### src/rtl/mem_arb_pkg.sv
// Shared types for the two-requester single-port RAM arbiter.
package mem_arb_pkg;
  localparam int NUM_REQ = 2;

  typedef logic [$clog2(NUM_REQ)-1:0] req_id_t;

  typedef enum logic [1:0] {
    IDLE   = 2'd0,
    ACCESS = 2'd1,
    RESP   = 2'd2
  } state_t;
endpackage

### src/rtl/mem_arb_grant.sv
// Combinational grant select. MEM_ARB_ROUND_ROBIN_EN: ties go to the requester
// not granted last; otherwise requester 0 always wins ties.
module mem_arb_grant
  import mem_arb_pkg::*;
(
  input  logic [NUM_REQ-1:0] i_valid,
`ifdef MEM_ARB_ROUND_ROBIN_EN
  input  req_id_t            i_last,
`endif
  output logic [NUM_REQ-1:0] o_gnt
);

  always_comb begin
    o_gnt = '0;
    if (i_valid == 2'b11) begin
`ifdef MEM_ARB_ROUND_ROBIN_EN
      o_gnt = (i_last == 1'b0) ? 2'b10 : 2'b01;
`else
      o_gnt = 2'b01;
`endif
    end else begin
      o_gnt = i_valid;
    end
  end

endmodule

### src/rtl/mem_arbiter.sv
// Two-requester arbiter in front of a single-port RAM with registered read data.
// Tie policy selected by MEM_ARB_ROUND_ROBIN_EN (undefined: fixed priority to requester 0).
module mem_arbiter
  import mem_arb_pkg::*;
#(
  parameter int ADDR_WIDTH = 12,
  parameter int DATA_WIDTH = 12
) (
  input  logic                            clk,
  input  logic                            rst_n,
  input  logic [NUM_REQ-1:0]              req_valid,
  output logic [NUM_REQ-1:0]              req_ready,
  input  logic [NUM_REQ-1:0]              req_we,
  input  logic [NUM_REQ*ADDR_WIDTH-1:0]   req_addr,
  input  logic [NUM_REQ*DATA_WIDTH-1:0]   req_wdata,
  output logic [NUM_REQ-1:0]              rsp_valid,
  output logic [DATA_WIDTH-1:0]           rsp_rdata,
  output logic [ADDR_WIDTH-1:0]           mem_addr,
  output logic                            mem_we,
  output logic [DATA_WIDTH-1:0]           mem_wdata,
  input  logic [DATA_WIDTH-1:0]           mem_rdata
);

  state_t                r_state, w_state_nxt;
  logic                  r_live;
  logic                  r_we;
  logic [ADDR_WIDTH-1:0] r_addr;
  logic [DATA_WIDTH-1:0] r_wdata;
  req_id_t               r_owner;
  logic [NUM_REQ-1:0]    w_gnt;
  logic                  w_hs;
  req_id_t               w_id;

`ifdef MEM_ARB_ROUND_ROBIN_EN
  req_id_t               r_last;

  mem_arb_grant u_grant (
    .i_valid (req_valid),
    .i_last  (r_last),
    .o_gnt   (w_gnt)
  );
`else
  mem_arb_grant u_grant (
    .i_valid (req_valid),
    .o_gnt   (w_gnt)
  );
`endif

  // r_live holds ready low for the first cycle out of reset.
  assign req_ready = (r_live && r_state != ACCESS) ? w_gnt : '0;
  assign w_hs      = |(req_valid & req_ready);
  assign w_id      = w_gnt[1];
  assign mem_addr  = r_addr;

  always_comb begin
    w_state_nxt = r_state;
    rsp_valid   = '0;
    rsp_rdata   = '0;
    mem_we      = 1'b0;
    mem_wdata   = '0;
    case (r_state)
      IDLE: begin
        if (w_hs) w_state_nxt = ACCESS;
      end
      ACCESS: begin
        mem_we      = r_we;
        mem_wdata   = r_wdata;
        w_state_nxt = RESP;
      end
      RESP: begin
        rsp_valid[r_owner] = 1'b1;
        rsp_rdata          = r_we ? '0 : mem_rdata;
        w_state_nxt        = w_hs ? ACCESS : IDLE;
      end
      default: w_state_nxt = IDLE;
    endcase
  end

  always_ff @(posedge clk or negedge rst_n) begin
    if (!rst_n) begin
      r_state <= IDLE;
      r_live  <= 1'b0;
      r_we    <= 1'b0;
      r_addr  <= '0;
      r_wdata <= '0;
      r_owner <= '0;
`ifdef MEM_ARB_ROUND_ROBIN_EN
      r_last  <= 1'b1;
`endif
    end else begin
      r_state <= w_state_nxt;
      r_live  <= 1'b1;
      if (w_hs) begin
        r_we    <= req_we[w_id];
        r_addr  <= w_id ? req_addr[2*ADDR_WIDTH-1:ADDR_WIDTH] : req_addr[ADDR_WIDTH-1:0];
        r_wdata <= w_id ? req_wdata[2*DATA_WIDTH-1:DATA_WIDTH] : req_wdata[DATA_WIDTH-1:0];
        r_owner <= w_id;
`ifdef MEM_ARB_ROUND_ROBIN_EN
        r_last  <= w_id;
`endif
      end
    end
  end

endmodule

### config.mk
export PLATFORM = ihp-sg13g2
export DESIGN_NAME = mem_arbiter
export DESIGN_NICKNAME = d
export VERILOG_FILES = /design/src/rtl/mem_arb_pkg.sv /design/src/rtl/mem_arb_grant.sv /design/src/rtl/mem_arbiter.sv
export SDC_FILE = /design/constraint.sdc
export NUM_CORES = 1
export LEC_CHECK = 0
export CORE_MARGIN = 24
export CORE_UTILIZATION = 65
export CTS_CLUSTER_SIZE = 6
export DETAILED_ROUTE_END_ITERATION = 16
export DONT_BUFFER_PORTS = 1
export MAX_ROUTING_LAYER = Metal4
export PLACE_DENSITY = 0.85
export SETUP_SLACK_MARGIN = 0.4
export SYNTH_ARGS = -nofsm -noshare
export SYNTH_HDL_FRONTEND = slang
export SYNTH_SLANG_ARGS = --single-unit
export TNS_END_PERCENT = 30
### constraint.sdc
create_clock -name clk -period 2.13 [get_ports clk]
set_input_delay 0.213 -clock clk [delete_from_list [all_inputs] [get_ports clk]]
set_output_delay 0.213 -clock clk [all_outputs]
set_load 0.05 [all_outputs]
# Yosys cells after proc, flatten, opt, wreduce, memory -nomap -nowiden
# Index checks and enable logic that the tools add are counted.
# W data, S select, Z words.
# classes
n_lt_le_gt_ge	3
n_eq_ne	5
n_mux	16
bitwise_logic	1
n_reduce_logical	4
# op_table
cell	count
$mux W12	5
$mux W2	4
$pmux W2 S3	1
$mux W1	5
$eq A2 B2 Y1 const B	2
$lt A1 B2 Y1 const B	2
$and A2 B2 Y2	1
$eq A2 B1 Y1 const B	1
$logic_and A1 B1 Y1	2
$logic_not A2 Y1	1
$ne A2 B1 Y1 const B	1
$ne A2 B2 Y1 const B	1
$reduce_or A2 Y1	1
$demux W1 S1	1
$ge A1 B1 Y1 const B	1
# word_totals
regBits	29
in_bits	66
out_inout_bits	41

# Logic depth before layout (Yosys ltp)
# Gate-level depths: netlist of run 1.
# depth
ltp_word	7
depth_mapped	5

# Hierarchy
# From an unflattened synthesis of run 1, not the netlist that was laid out.
# hier_totals
cells_unflattened	129
hier_area_um2	2921.1
# modules_own_cells
mod	instances	cells_each	area_per_inst_um2
mem_arbiter	1	127	2901.2
mem_arb_grant	1	2	20.0

# Worst setup path after synthesis of run 1
# Ideal clock, no wire load.
# synth_path
path_type	reg2out
startpoint	register r_state[0]
endpoint	output port rsp_rdata[10]
arrival_time_ns	0.727
required_time_ns	1.917
slack_ns	1.190
stages_incl_launch_ff	5
n_path_buf	1
path_cell_list	dfrbpq_1 nand2b_1 nor2_1 buf_2 and2_1
# synth_via
elab_chain_len	2
# synth_lines
item	line	source
start: declaration	mem_arbiter.sv:24	state_t r_state, w_state_nxt;
start signal: assignment	mem_arbiter.sv:91	r_state <= w_state_nxt;
$eq A2 B2 Y1	mem_arbiter.sv:61	case (r_state)
$mux W12	mem_arbiter.sv:61	
end: declaration	mem_arbiter.sv:17	output logic [DATA_WIDTH-1:0] rsp_rdata,
# Every way passes these cells.

# Final worst setup path of run 1
# layout_path
startpoint	register r_state[1]
endpoint	output port mem_we
# layout_via
elab_chain_len	2
# layout_lines
item	line	source
$eq A2 B1 Y1	mem_arbiter.sv:61	
$mux W1	mem_arbiter.sv:61	
end: declaration	mem_arbiter.sv:19	output logic mem_we,
# Every way passes these cells.

==> results of run 1 <==
logic make-up (layout without fill, tap and decap cells):
group	count (synthesis)	in the layout
muxes	50	50
and+or+nand+nor	38	38
DFF	29	29
buffers and inverters	10	24
other	1	1
AOI/OAI and AO/OA	1	1
final cells by class:
cell class              count  area, sq um  share of cell area
flip-flops and latches     29         1421              0.4894
tie cells                   1        7.258            0.002500
clock buffers               9        81.65             0.02813
multi-input cells          89         1294              0.4456
repair buffers             10        72.58             0.02500
inverters                   2        10.89            0.003750
clock inverters             3        16.33            0.005625
worst max-delay path, cell delays in order (launching register included):
cell and delay (ps):
dfrbpq_1 180, nand2b_2 130, inv_1 100, buf_1 150, buf_1 150, and2_1 260
sequential cells by signal, summed over array words and instances, names as in the netlist:
name	count
r_state	2
mem_addr	12
r_owner	1
r_wdata	12
r_we	1
r_live	1
worst min path at each step:
stage                 start          to  cells past startpoint
2_1_floorplan    r_state[0]  r_state[0]                      1
3_3_place_gp     r_state[0]  r_state[0]                      1
3_5_place_dp     r_state[0]  r_state[0]                      1
4_1_cts        req_valid[0]     r_owner                      1
5_1_grt        req_valid[0]     r_owner                      1
6_report       req_valid[0]     r_owner                      1
metrics by stage:
| stage | util | power (mW) | setup slack, ps | instance area, sq um |
|---|---|---|---|---|
| 2_1_floorplan | - | 1.205 | 1190 | 2883 |
| 4_1_cts | 0.7246 | 1.447 | 689.3 | 2903 |
| 3_5_place_dp | 0.7002 | 1.238 | 811.7 | 2805 |
| 6_report | 0.7246 | 1.434 | 715.2 | 2903 |
| 5_1_grt | 0.7246 | 1.491 | 580.7 | 2903 |
| 3_3_place_gp | 0.7002 | 1.230 | 867.7 | 2805 |
where the power goes:
group / total, mW / internal (mW) / switching, mW
Combinational: 0.236 / 0.115 / 0.121
Clock: 0.209 / 0.0867 / 0.122
Sequential: 0.990 / 0.866 / 0.124
Total: 1.43 / 1.07 / 0.367
routing by layer:
| metal | track usage | vias up | wire (microns) |
|---|---|---|---|
| Metal4 | 0 | 0 | 11 |
| Metal1 | - | 485 | - |
| Metal3 | 0.1164 | 4 | 3318 |
| Metal2 | 0.1621 | 473 | 3157 |
| Metal5 | - | - | 0 |
cell usage in the layout (no fill, tap or decap), drive strengths merged:
master / synthesis / layout
buf: 8 / 19
a22oi: 1 / 1
or2: 1 / 1
mux2: 50 / 50
and2: 28 / 28
tiehi: 1 / 1
inv: 2 / 5
dfrbpq: 29 / 29
nand3: 2 / 2
nor2: 4 / 4
nor2b: 1 / 1
nand2b: 2 / 2
==> impl_metrics.ini, run 1 <==
[clock_network]
cts.hold.buffers_added = 0
cts_tree = done
cts_resized = 0
clk_pin_slew_ps = 50
clock-root-buffer = buf_2
cts_sinks = 29
htree_num_levels = 3
clk_latency_ps = 230
cts_buffers = 9
clockBufferDepth = 2
cts_setup_buffers = 0

[timing]
max-slew-margin-rel = 0.8087
hold_violations = 0
fin_crit_ps = 1415
period_share = 0.6642
timing.setup.tns_ps = 0
skew_ps = 4.104
drv_slew = 0
finalSetupViolCount = 0
grt_setup_unrepaired = no
hold_slack_ps = 55.76
fmaxAchievable_ghz = 0.7068
worst_pin_slew_ps = 479.6
drv_fanout = 0

[setup_path]
startpoint = r_state[1]
arrival_ps = 1200
crit_end = mem_we
r2r_setup_slack_ps = 1010
r2r_start = r_state[1]
crit_type = reg -> out
r2r-end = mem_addr[5]
start_kind = flip-flop
crit_required_ps = 1920
rr_worst_depth = 4
worstPathMaxFanout = 6
crit_path_end_kind = output pin

[power]
power_density_mw_per_mm2 = 494.0
peakVddDrop_uv = 3287
leakage_nw = 90.20

[global_route]
track_usage = 0.09501
grt_pass1_vias = 1077
grt_antenna_before_repair = 0
grt-ovfl-total = 0
grt_max_degree = 30
grt_pass1_wl_microns = 8949

[detailed_routing]
post-route-drc-count = 0
initialDrtViolationCount = 71
routed_via_density = 6.727
routedWlPerCell_microns = 45.36
drt-pass1-iter-count = 4
vias = 962
routed_wl_microns = 6487
drtAntennaViolNets = 0

[yosys]
synth_compound_gate_area_share = 0.003763
syn_area_sq_mm = 0.002883
synthMuxAreaShare = 0.3247
yosysTopAreaCell = dfrbpq_1
synth_comb_area_leader = multiplexers
yosys.area_share.simple = 0.1202
synth-seq-cells = 29
ys_top_cells_by_count = 34 x mux2_1, 29 x dfrbpq_1, 28 x and2_1, 16 x mux2_2, 5 x buf_8
synthTopCellsByArea = dfrbpq_1 49%, mux2_1 21%, mux2_2 11%
syn_nets = 195
syn_avg_cell_area_sq_um = 22.35
synth_xor_area_frac = 0
ys_warn_count = 1
synth_cells = 129
synth_top_area_share = 0.4928
ys_seq_area_frac = 0.4928
synth.distinct_cells = 16
synth_most_common_cell = mux2_1
synth_ff_type = dfrbpq_1

[floorplan]
die_w_microns = 114.6
core_area_sq_mm = 0.004006
std_cell_rows = 16
ioPinCount = 107
die_area_sq_mm = 0.01313
tap_cells = 0
fp.dieH_microns = 114.6
initial_core_util = 0.7197

[outcome]
status = complete, no violations

[min_path]
holdCritPathClass = in -> reg

[placement]
gp_congestion = 0.7340
hpwlAfterDp_microns = 5496
port_buffers = 0
dp.cells = 131

[finish]
fillers = 159
final_cells = 143
drive_gt1_frac = 0.1888
n_antenna_cell = 0
nets = 208
syn_to_final_growth_pct = 0.6922

[run]
maxCapViolations = 0
(Power assumes the default switching activity.)
==> run 2, diff against run 1 <==
ABC_AREA = 1   (was unset)
CORE_UTILIZATION = 62   (was 65)
PLACE_DENSITY = 0.81   (was 0.85)
clock period = 1.35 ns   (was 2.13 ns; I/O delays follow)
==> run 2 against run 1 <==
Design area is 38% higher; sequential share of layout area is 13 points lower; global-route usage is 0.97 points higher; total power is 70% higher; first-iteration DRC count is 35% higher; final cell count is 110% higher; core utilization is 9.7 points higher; non-clock buffer count is 47 higher; critical path type unchanged; critical endpoint is now rsp_rdata[9]; largest cell class is now multi-input combinational cells.
==> impl_metrics.ini, run 2 <==
[detailed_routing]
post-route-drc-count = 0
routed_wl_microns = 8312
wl_metal3_microns = 3355
drt-metal2-wl_microns = 4735
routedWlPerCell_microns = 27.99
drtAntennaViolNets = 0
drt-pass1-iter-count = 4
initialDrtViolationCount = 96
metal4WireLength_microns = 220
routed_via_density = 5.279
vias = 1568

[yosys]
synth_most_common_cell = nand2_1
ys_warn_count = 1
syn_area_sq_mm = 0.003211
syn_avg_cell_area_sq_um = 13.38
synth.distinct_cells = 15
syn_nets = 306
ys_seq_area_frac = 0.4424
ys_top_cells_by_count = 133 x nand2_1, 29 x dfrbpq_1, 25 x nor2b_1, 22 x nand2_2
synth_ff_type = dfrbpq_1
yosysTopAreaCell = dfrbpq_1
synth_top_area_share = 0.4424
synth_cells = 240
synthTopCellsByArea = dfrbpq_1 44%, nand2_1 30%, nand2_2 7.5%
synth-seq-cells = 29

[global_route]
metal3_usage = 0.1108
track_usage = 0.1047
grt-ovfl-total = 0
top_usage_layer = Metal2
grt_antenna_before_repair = 0
grt_pass1_vias = 1521
grt_use_metal4 = 0
grt_util_metal2 = 0.2014
grt_pass1_wl_microns = 11290
grt_max_degree = 30

[clock_network]
cts_buffers = 9
clk_latency_ps = 210
cts_tree = done
clk_pin_slew_ps = 40
clock-root-buffer = buf_4
cts_sinks = 29
clockBufferDepth = 2
htree_num_levels = 3

[run]
maxCapViolations = 0

[timing]
hold_violations = 0
finalSetupViolCount = 0
skew_ps = 4.451
worst_pin_slew_ps = 262.0
timing.setup.tns_ps = 0
drv_fanout = 0
period_share = 0.7907
fmaxAchievable_ghz = 0.9368
drv_slew = 0
grt_setup_unrepaired = yes
max-slew-margin-rel = 0.8955
fin_crit_ps = 1067
hold_slack_ps = 22.33

[floorplan]
ioPinCount = 107
core_area_sq_mm = 0.004866
std_cell_rows = 18
die_w_microns = 120.0
tap_cells = 0
die_area_sq_mm = 0.01439
initial_core_util = 0.6600
fp.dieH_microns = 120.0

[placement]
hpwlAfterDp_microns = 6256
port_buffers = 0
gp_congestion = 0.7269

[min_path]
holdCritPathClass = in -> async

[finish]
syn_to_final_growth_pct = 24.46
drive_gt1_frac = 0.2761
n_antenna_cell = 0
final_cell_mix = 131 x nand2_1, 30 x buf_1, 27 x dfrbpq_1, 24 x nand2_2, 18 x buf_8
layout_commonest_cell = nand2_1
nets = 362

[setup_path]
worstPathMaxFanout = 8
start_kind = flip-flop
arrival_ps = 930
crit_path_end_kind = output pin
crit_required_ps = 1220
crit_type = reg -> out

[power]
p_comb_frac = 0.196
peakVddDrop_uv = 6570
swShare = 0.2547
leakage_nw = 90.84
p_sw_mw = 0.6192
power_density_mw_per_mm2 = 608.2
p_seq_frac = 0.619
clkPwrFrac = 0.184
intPower_mw = 1.812

[outcome]
status = complete, no violations
[run 2: cell type report]
cell class,instances,area (sq um)
clock buffer,9,130.6
clock inverter,3,16.33
fill,194,869.1
inverter,8,56.25
multi-input combinational,190,1580
sequential,29,1424
tie,1,7.258
timing repair buffer,57,782.0
[run 2: worst max-delay path, cell delays in order, from the launching register on]
cell and delay, ps:
dfrbpq_2 200, inv_4 30, nor2_2 70, nand2_2 100
buf_8 120, nor2b_2 90, buf_8 110
[run 2: power by group through the flow]
stage	sequential, mW	clock [mW]	combinational, mW
after floorplan	1.49	0	0.316
after global placement	1.51	0	0.352
after detailed placement	1.52	0	0.361
after CTS	1.51	0.456	0.447
after global routing	1.52	0.489	0.514
final	1.51	0.448	0.477
[run 2: metrics by stage]
step                instance area (sq um)    util  setup slack [ps]  cells  total power, mW
finish                               3997  0.8214             282.5    297            2.431
floorplan                            3211       -             357.5    240            1.809
global route                         3997  0.8214             207.9    297            2.521
CTS                                  3852  0.7916             297.7    287            2.410
global placement                     3329  0.6842             261.2    273            1.866
detailed placement                   3329  0.6842             236.6    273            1.877
[run 2: kinds of logic (layout without fill, tap and decap cells)]
| kind of cell | Yosys count | count (layout) | synth area share |
|---|---|---|---|
| buffers and inverters | 20 | 77 | 0.08362 |
| AO/OA/AOI/OAI | 3 | 3 | 0.01017 |
| other | 1 | 1 | 0.002260 |
| flip-flops | 29 | 29 | 0.4424 |
| AND/OR/NAND/NOR | 187 | 187 | 0.4616 |
[run 2: path summary, 6_finish.rpt]
kind,startpoint,end,slack (ps),cells after the start
worst max-delay path,r_state[1],rsp_rdata[9],280,6
worst min-delay path,rst_n,mem_addr[0],20,0
worst max register to register,r_state[1],mem_addr[11],400,8
worst min register to register,r_wdata[6],r_wdata[6],290,2
max in group asynchronous,rst_n,r_wdata[1],1300,0
min in group clk,req_addr[22],mem_addr[10],110,4
[run 2: metal layers]
layer   part of all wire  vias up
Metal1                 -      846
Metal2              0.57      673
Metal3              0.40       49
Metal4             0.026        0
Metal5                 0        -
[run 2: what timing repair did]
action                                  CTS  global route
setup buffers                             2            10
gates resized for setup                  73            13
cloned                                    0             0
pin swaps                                 1             1
hold buffers                              0             0
endpoints found under the setup margin   50            51
==> run 3, diff against run 2 <==
clock period = 1.06 ns   (was 1.35 ns; I/O delays follow)
==> run 3 against run 2 <==
The run now ends with max-fanout violations unresolved; first-iteration DRC count fell by 21%; total power increased by 35%; worst hold slack improved by 53 ps; clock power grew 42%; core utilization increased by 5.1 points; sequential share of layout area shrank 1.6 points; clock skew grew 1.3 ps; count of clock-buffer cells in the layout rose by 4; via count grew 2.0%; setup slack got worse by 250 ps; final cell count shrank 1.0%; die area unchanged.
==> impl_metrics.ini, run 3 (synthesis results as in run 2) <==
[outcome]
status = complete, but fails checks
violations = max-fanout violations

[detailed_routing]
drt-pass1-iter-count = 4
vias = 1599
routed_wl_microns = 8414
post-route-drc-count = 0
routed_via_density = 5.439
initialDrtViolationCount = 76
drtAntennaViolNets = 0
routedWlPerCell_microns = 28.62

[clock_network]
clock-root-buffer = buf_4
htree_num_levels = 3
clk_pin_slew_ps = 40
cts_tree = done
cts_buffers = 9
cts_sinks = 29
clk_latency_ps = 210
clockBufferDepth = 2

[timing]
finalSetupViolCount = 0
skew_ps = 5.719
fin_ws_ps = 31.55
drv_fanout = 2
fin_crit_ps = 1028
grt_setup_unrepaired = yes
drv_slew = 0
worst_pin_slew_ps = 377.2
max-slew-margin-rel = 0.8496
fmaxAchievable_ghz = 0.9723
period_share = 0.9702
hold_violations = 0

[power]
clkPwrFrac = 0.192
p_seq_frac = 0.595
swShare = 0.2647
finalPower_mw = 3.292
p_comb_frac = 0.212
intPower_mw = 2.421
leakage_nw = 84.74
peakVddDrop_uv = 10810
p_sw_mw = 0.8715
power_density_mw_per_mm2 = 775.4

[finish]
multi_input_area_sq_mm = 0.001762
seqCellArea_sq_mm = 0.001446
nets = 355
drive_gt1_frac = 0.5204
syn_to_final_growth_pct = 32.20
final_core_util = 0.8725
final_cell_mix = 94 x nand2_1, 61 x nand2_2, 23 x nor2b_2, 21 x buf_8
fillers = 164
n_antenna_cell = 0
layout_commonest_cell = nand2_1

[global_route]
grt_pass1_vias = 1595
grt-ovfl-total = 0
track_usage = 0.1031
grt_antenna_before_repair = 0
grt_max_degree = 25
grt_pass1_wl_microns = 11230

[floorplan]
ioPinCount = 107
fp.dieH_microns = 120.0
tap_cells = 0
die_area_sq_mm = 0.01439
initial_core_util = 0.6600
die_w_microns = 120.0
std_cell_rows = 18
core_area_sq_mm = 0.004866

[placement]
gp_congestion = 0.7975
hpwlAfterDp_microns = 6491
port_buffers = 0
dp_slack_ps = 71.75

[setup_path]
worstPathMaxFanout = 7
crit_path_end_kind = output pin
crit_required_ps = 950
start_kind = flip-flop
arrival_ps = 920
crit_type = reg -> out

[min_path]
holdCritPathClass = in -> reg

[run]
maxCapViolations = 0
## run 3: cell types whose count changed in the layout (fill, tap and decap cells not counted), moves of 3 or more
cell | previous run | this run
nor2_1 | 5 | 1
dfrbpq_1 | 27 | 15
nand2_2 | 24 | 61
nand2_1 | 131 | 94
buf_1 | 30 | 16
buf_4 | 13 | 16
buf_2 | 4 | 7
nor2b_1 | 11 | 2
dlygate4sd3_1 | 0 | 3
nor2_2 | 2 | 6
nor2b_2 | 14 | 23
buf_8 | 18 | 21
dfrbpq_2 | 2 | 14
## run 3: layout make-up
class | count | area share
timing repair buffer | 50 | 0.1876
multi-input combinational | 190 | 0.4150
sequential | 29 | 0.3406
clock inverter | 3 | 0.003846
clock buffer | 13 | 0.03761
inverter | 8 | 0.01368
tie | 1 | 0.001709
## run 3: timing repair
| item | CTS | global route |
|---|---|---|
| endpoints found under the setup margin | 64 | 68 |
| gates resized for setup | 14 | 86 |
| hold endpoints to repair | 6 | 10 |
| hold buffers | 1 | 2 |
| setup buffers | 4 | 6 |
| pin swaps | 3 | 12 |
## run 3: power groups by stage
stage | Clock [mW] | Sequential, mW | Combinational [mW]
finish | 0.634 | 1.96 | 0.698
global route | 0.697 | 1.98 | 0.748
CTS | 0.638 | 1.92 | 0.569
detailed placement | 0 | 1.94 | 0.527
global placement | 0 | 1.93 | 0.513
floorplan | 0 | 1.90 | 0.450
## run 3: path summary, 6_finish.rpt
| path | startpoint | end | slack, ps | cells after the start |
|---|---|---|---|---|
| setup / recovery | r_state[1] | rsp_rdata[10] | 30 | 5 |
| hold / removal | req_addr[22] | mem_addr[10] | 80 | 4 |
| setup reg to reg | r_state[1] | r_wdata[11] | 100 | 8 |
| hold reg to reg | r_wdata[7] | r_wdata[7] | 290 | 2 |
| max in group asynchronous | rst_n | r_we | 330 | 1 |
| min in group asynchronous | rst_n | mem_addr[7] | 510 | 1 |
## run 3: worst max-delay path, cell delays in order (launching register included)
cell and delay [ps]:
dfrbpq_2 200, inv_4 30, nor2_2 70, nand2_2 80
buf_4 120, nor2b_2 200
## run 3: stage by stage
| step | hold slack, ps | setup TNS, ps | area, sq um | std cells |
|---|---|---|---|---|
| final | 75.30 | 0 | 4246 | 294 |
| after global placement | 220.1 | 0 | 3527 | 265 |
| after detailed placement | 218.1 | 0 | 3527 | 265 |
| after global routing | 70.73 | -180.0 | 4246 | 294 |
| after CTS | 0.001693 | 0 | 3841 | 286 |
| after floorplan | 203.0 | 0 | 3326 | 240 |
## run 3: layer usage
metal / wire length [microns] / track usage / part of all wire
Metal2: 4585 / 0.1825 / 0.54
Metal3: 3750 / 0.1211 / 0.45
Metal4: 78 / 0 / 0.0093
Metal5: 0 / - / 0
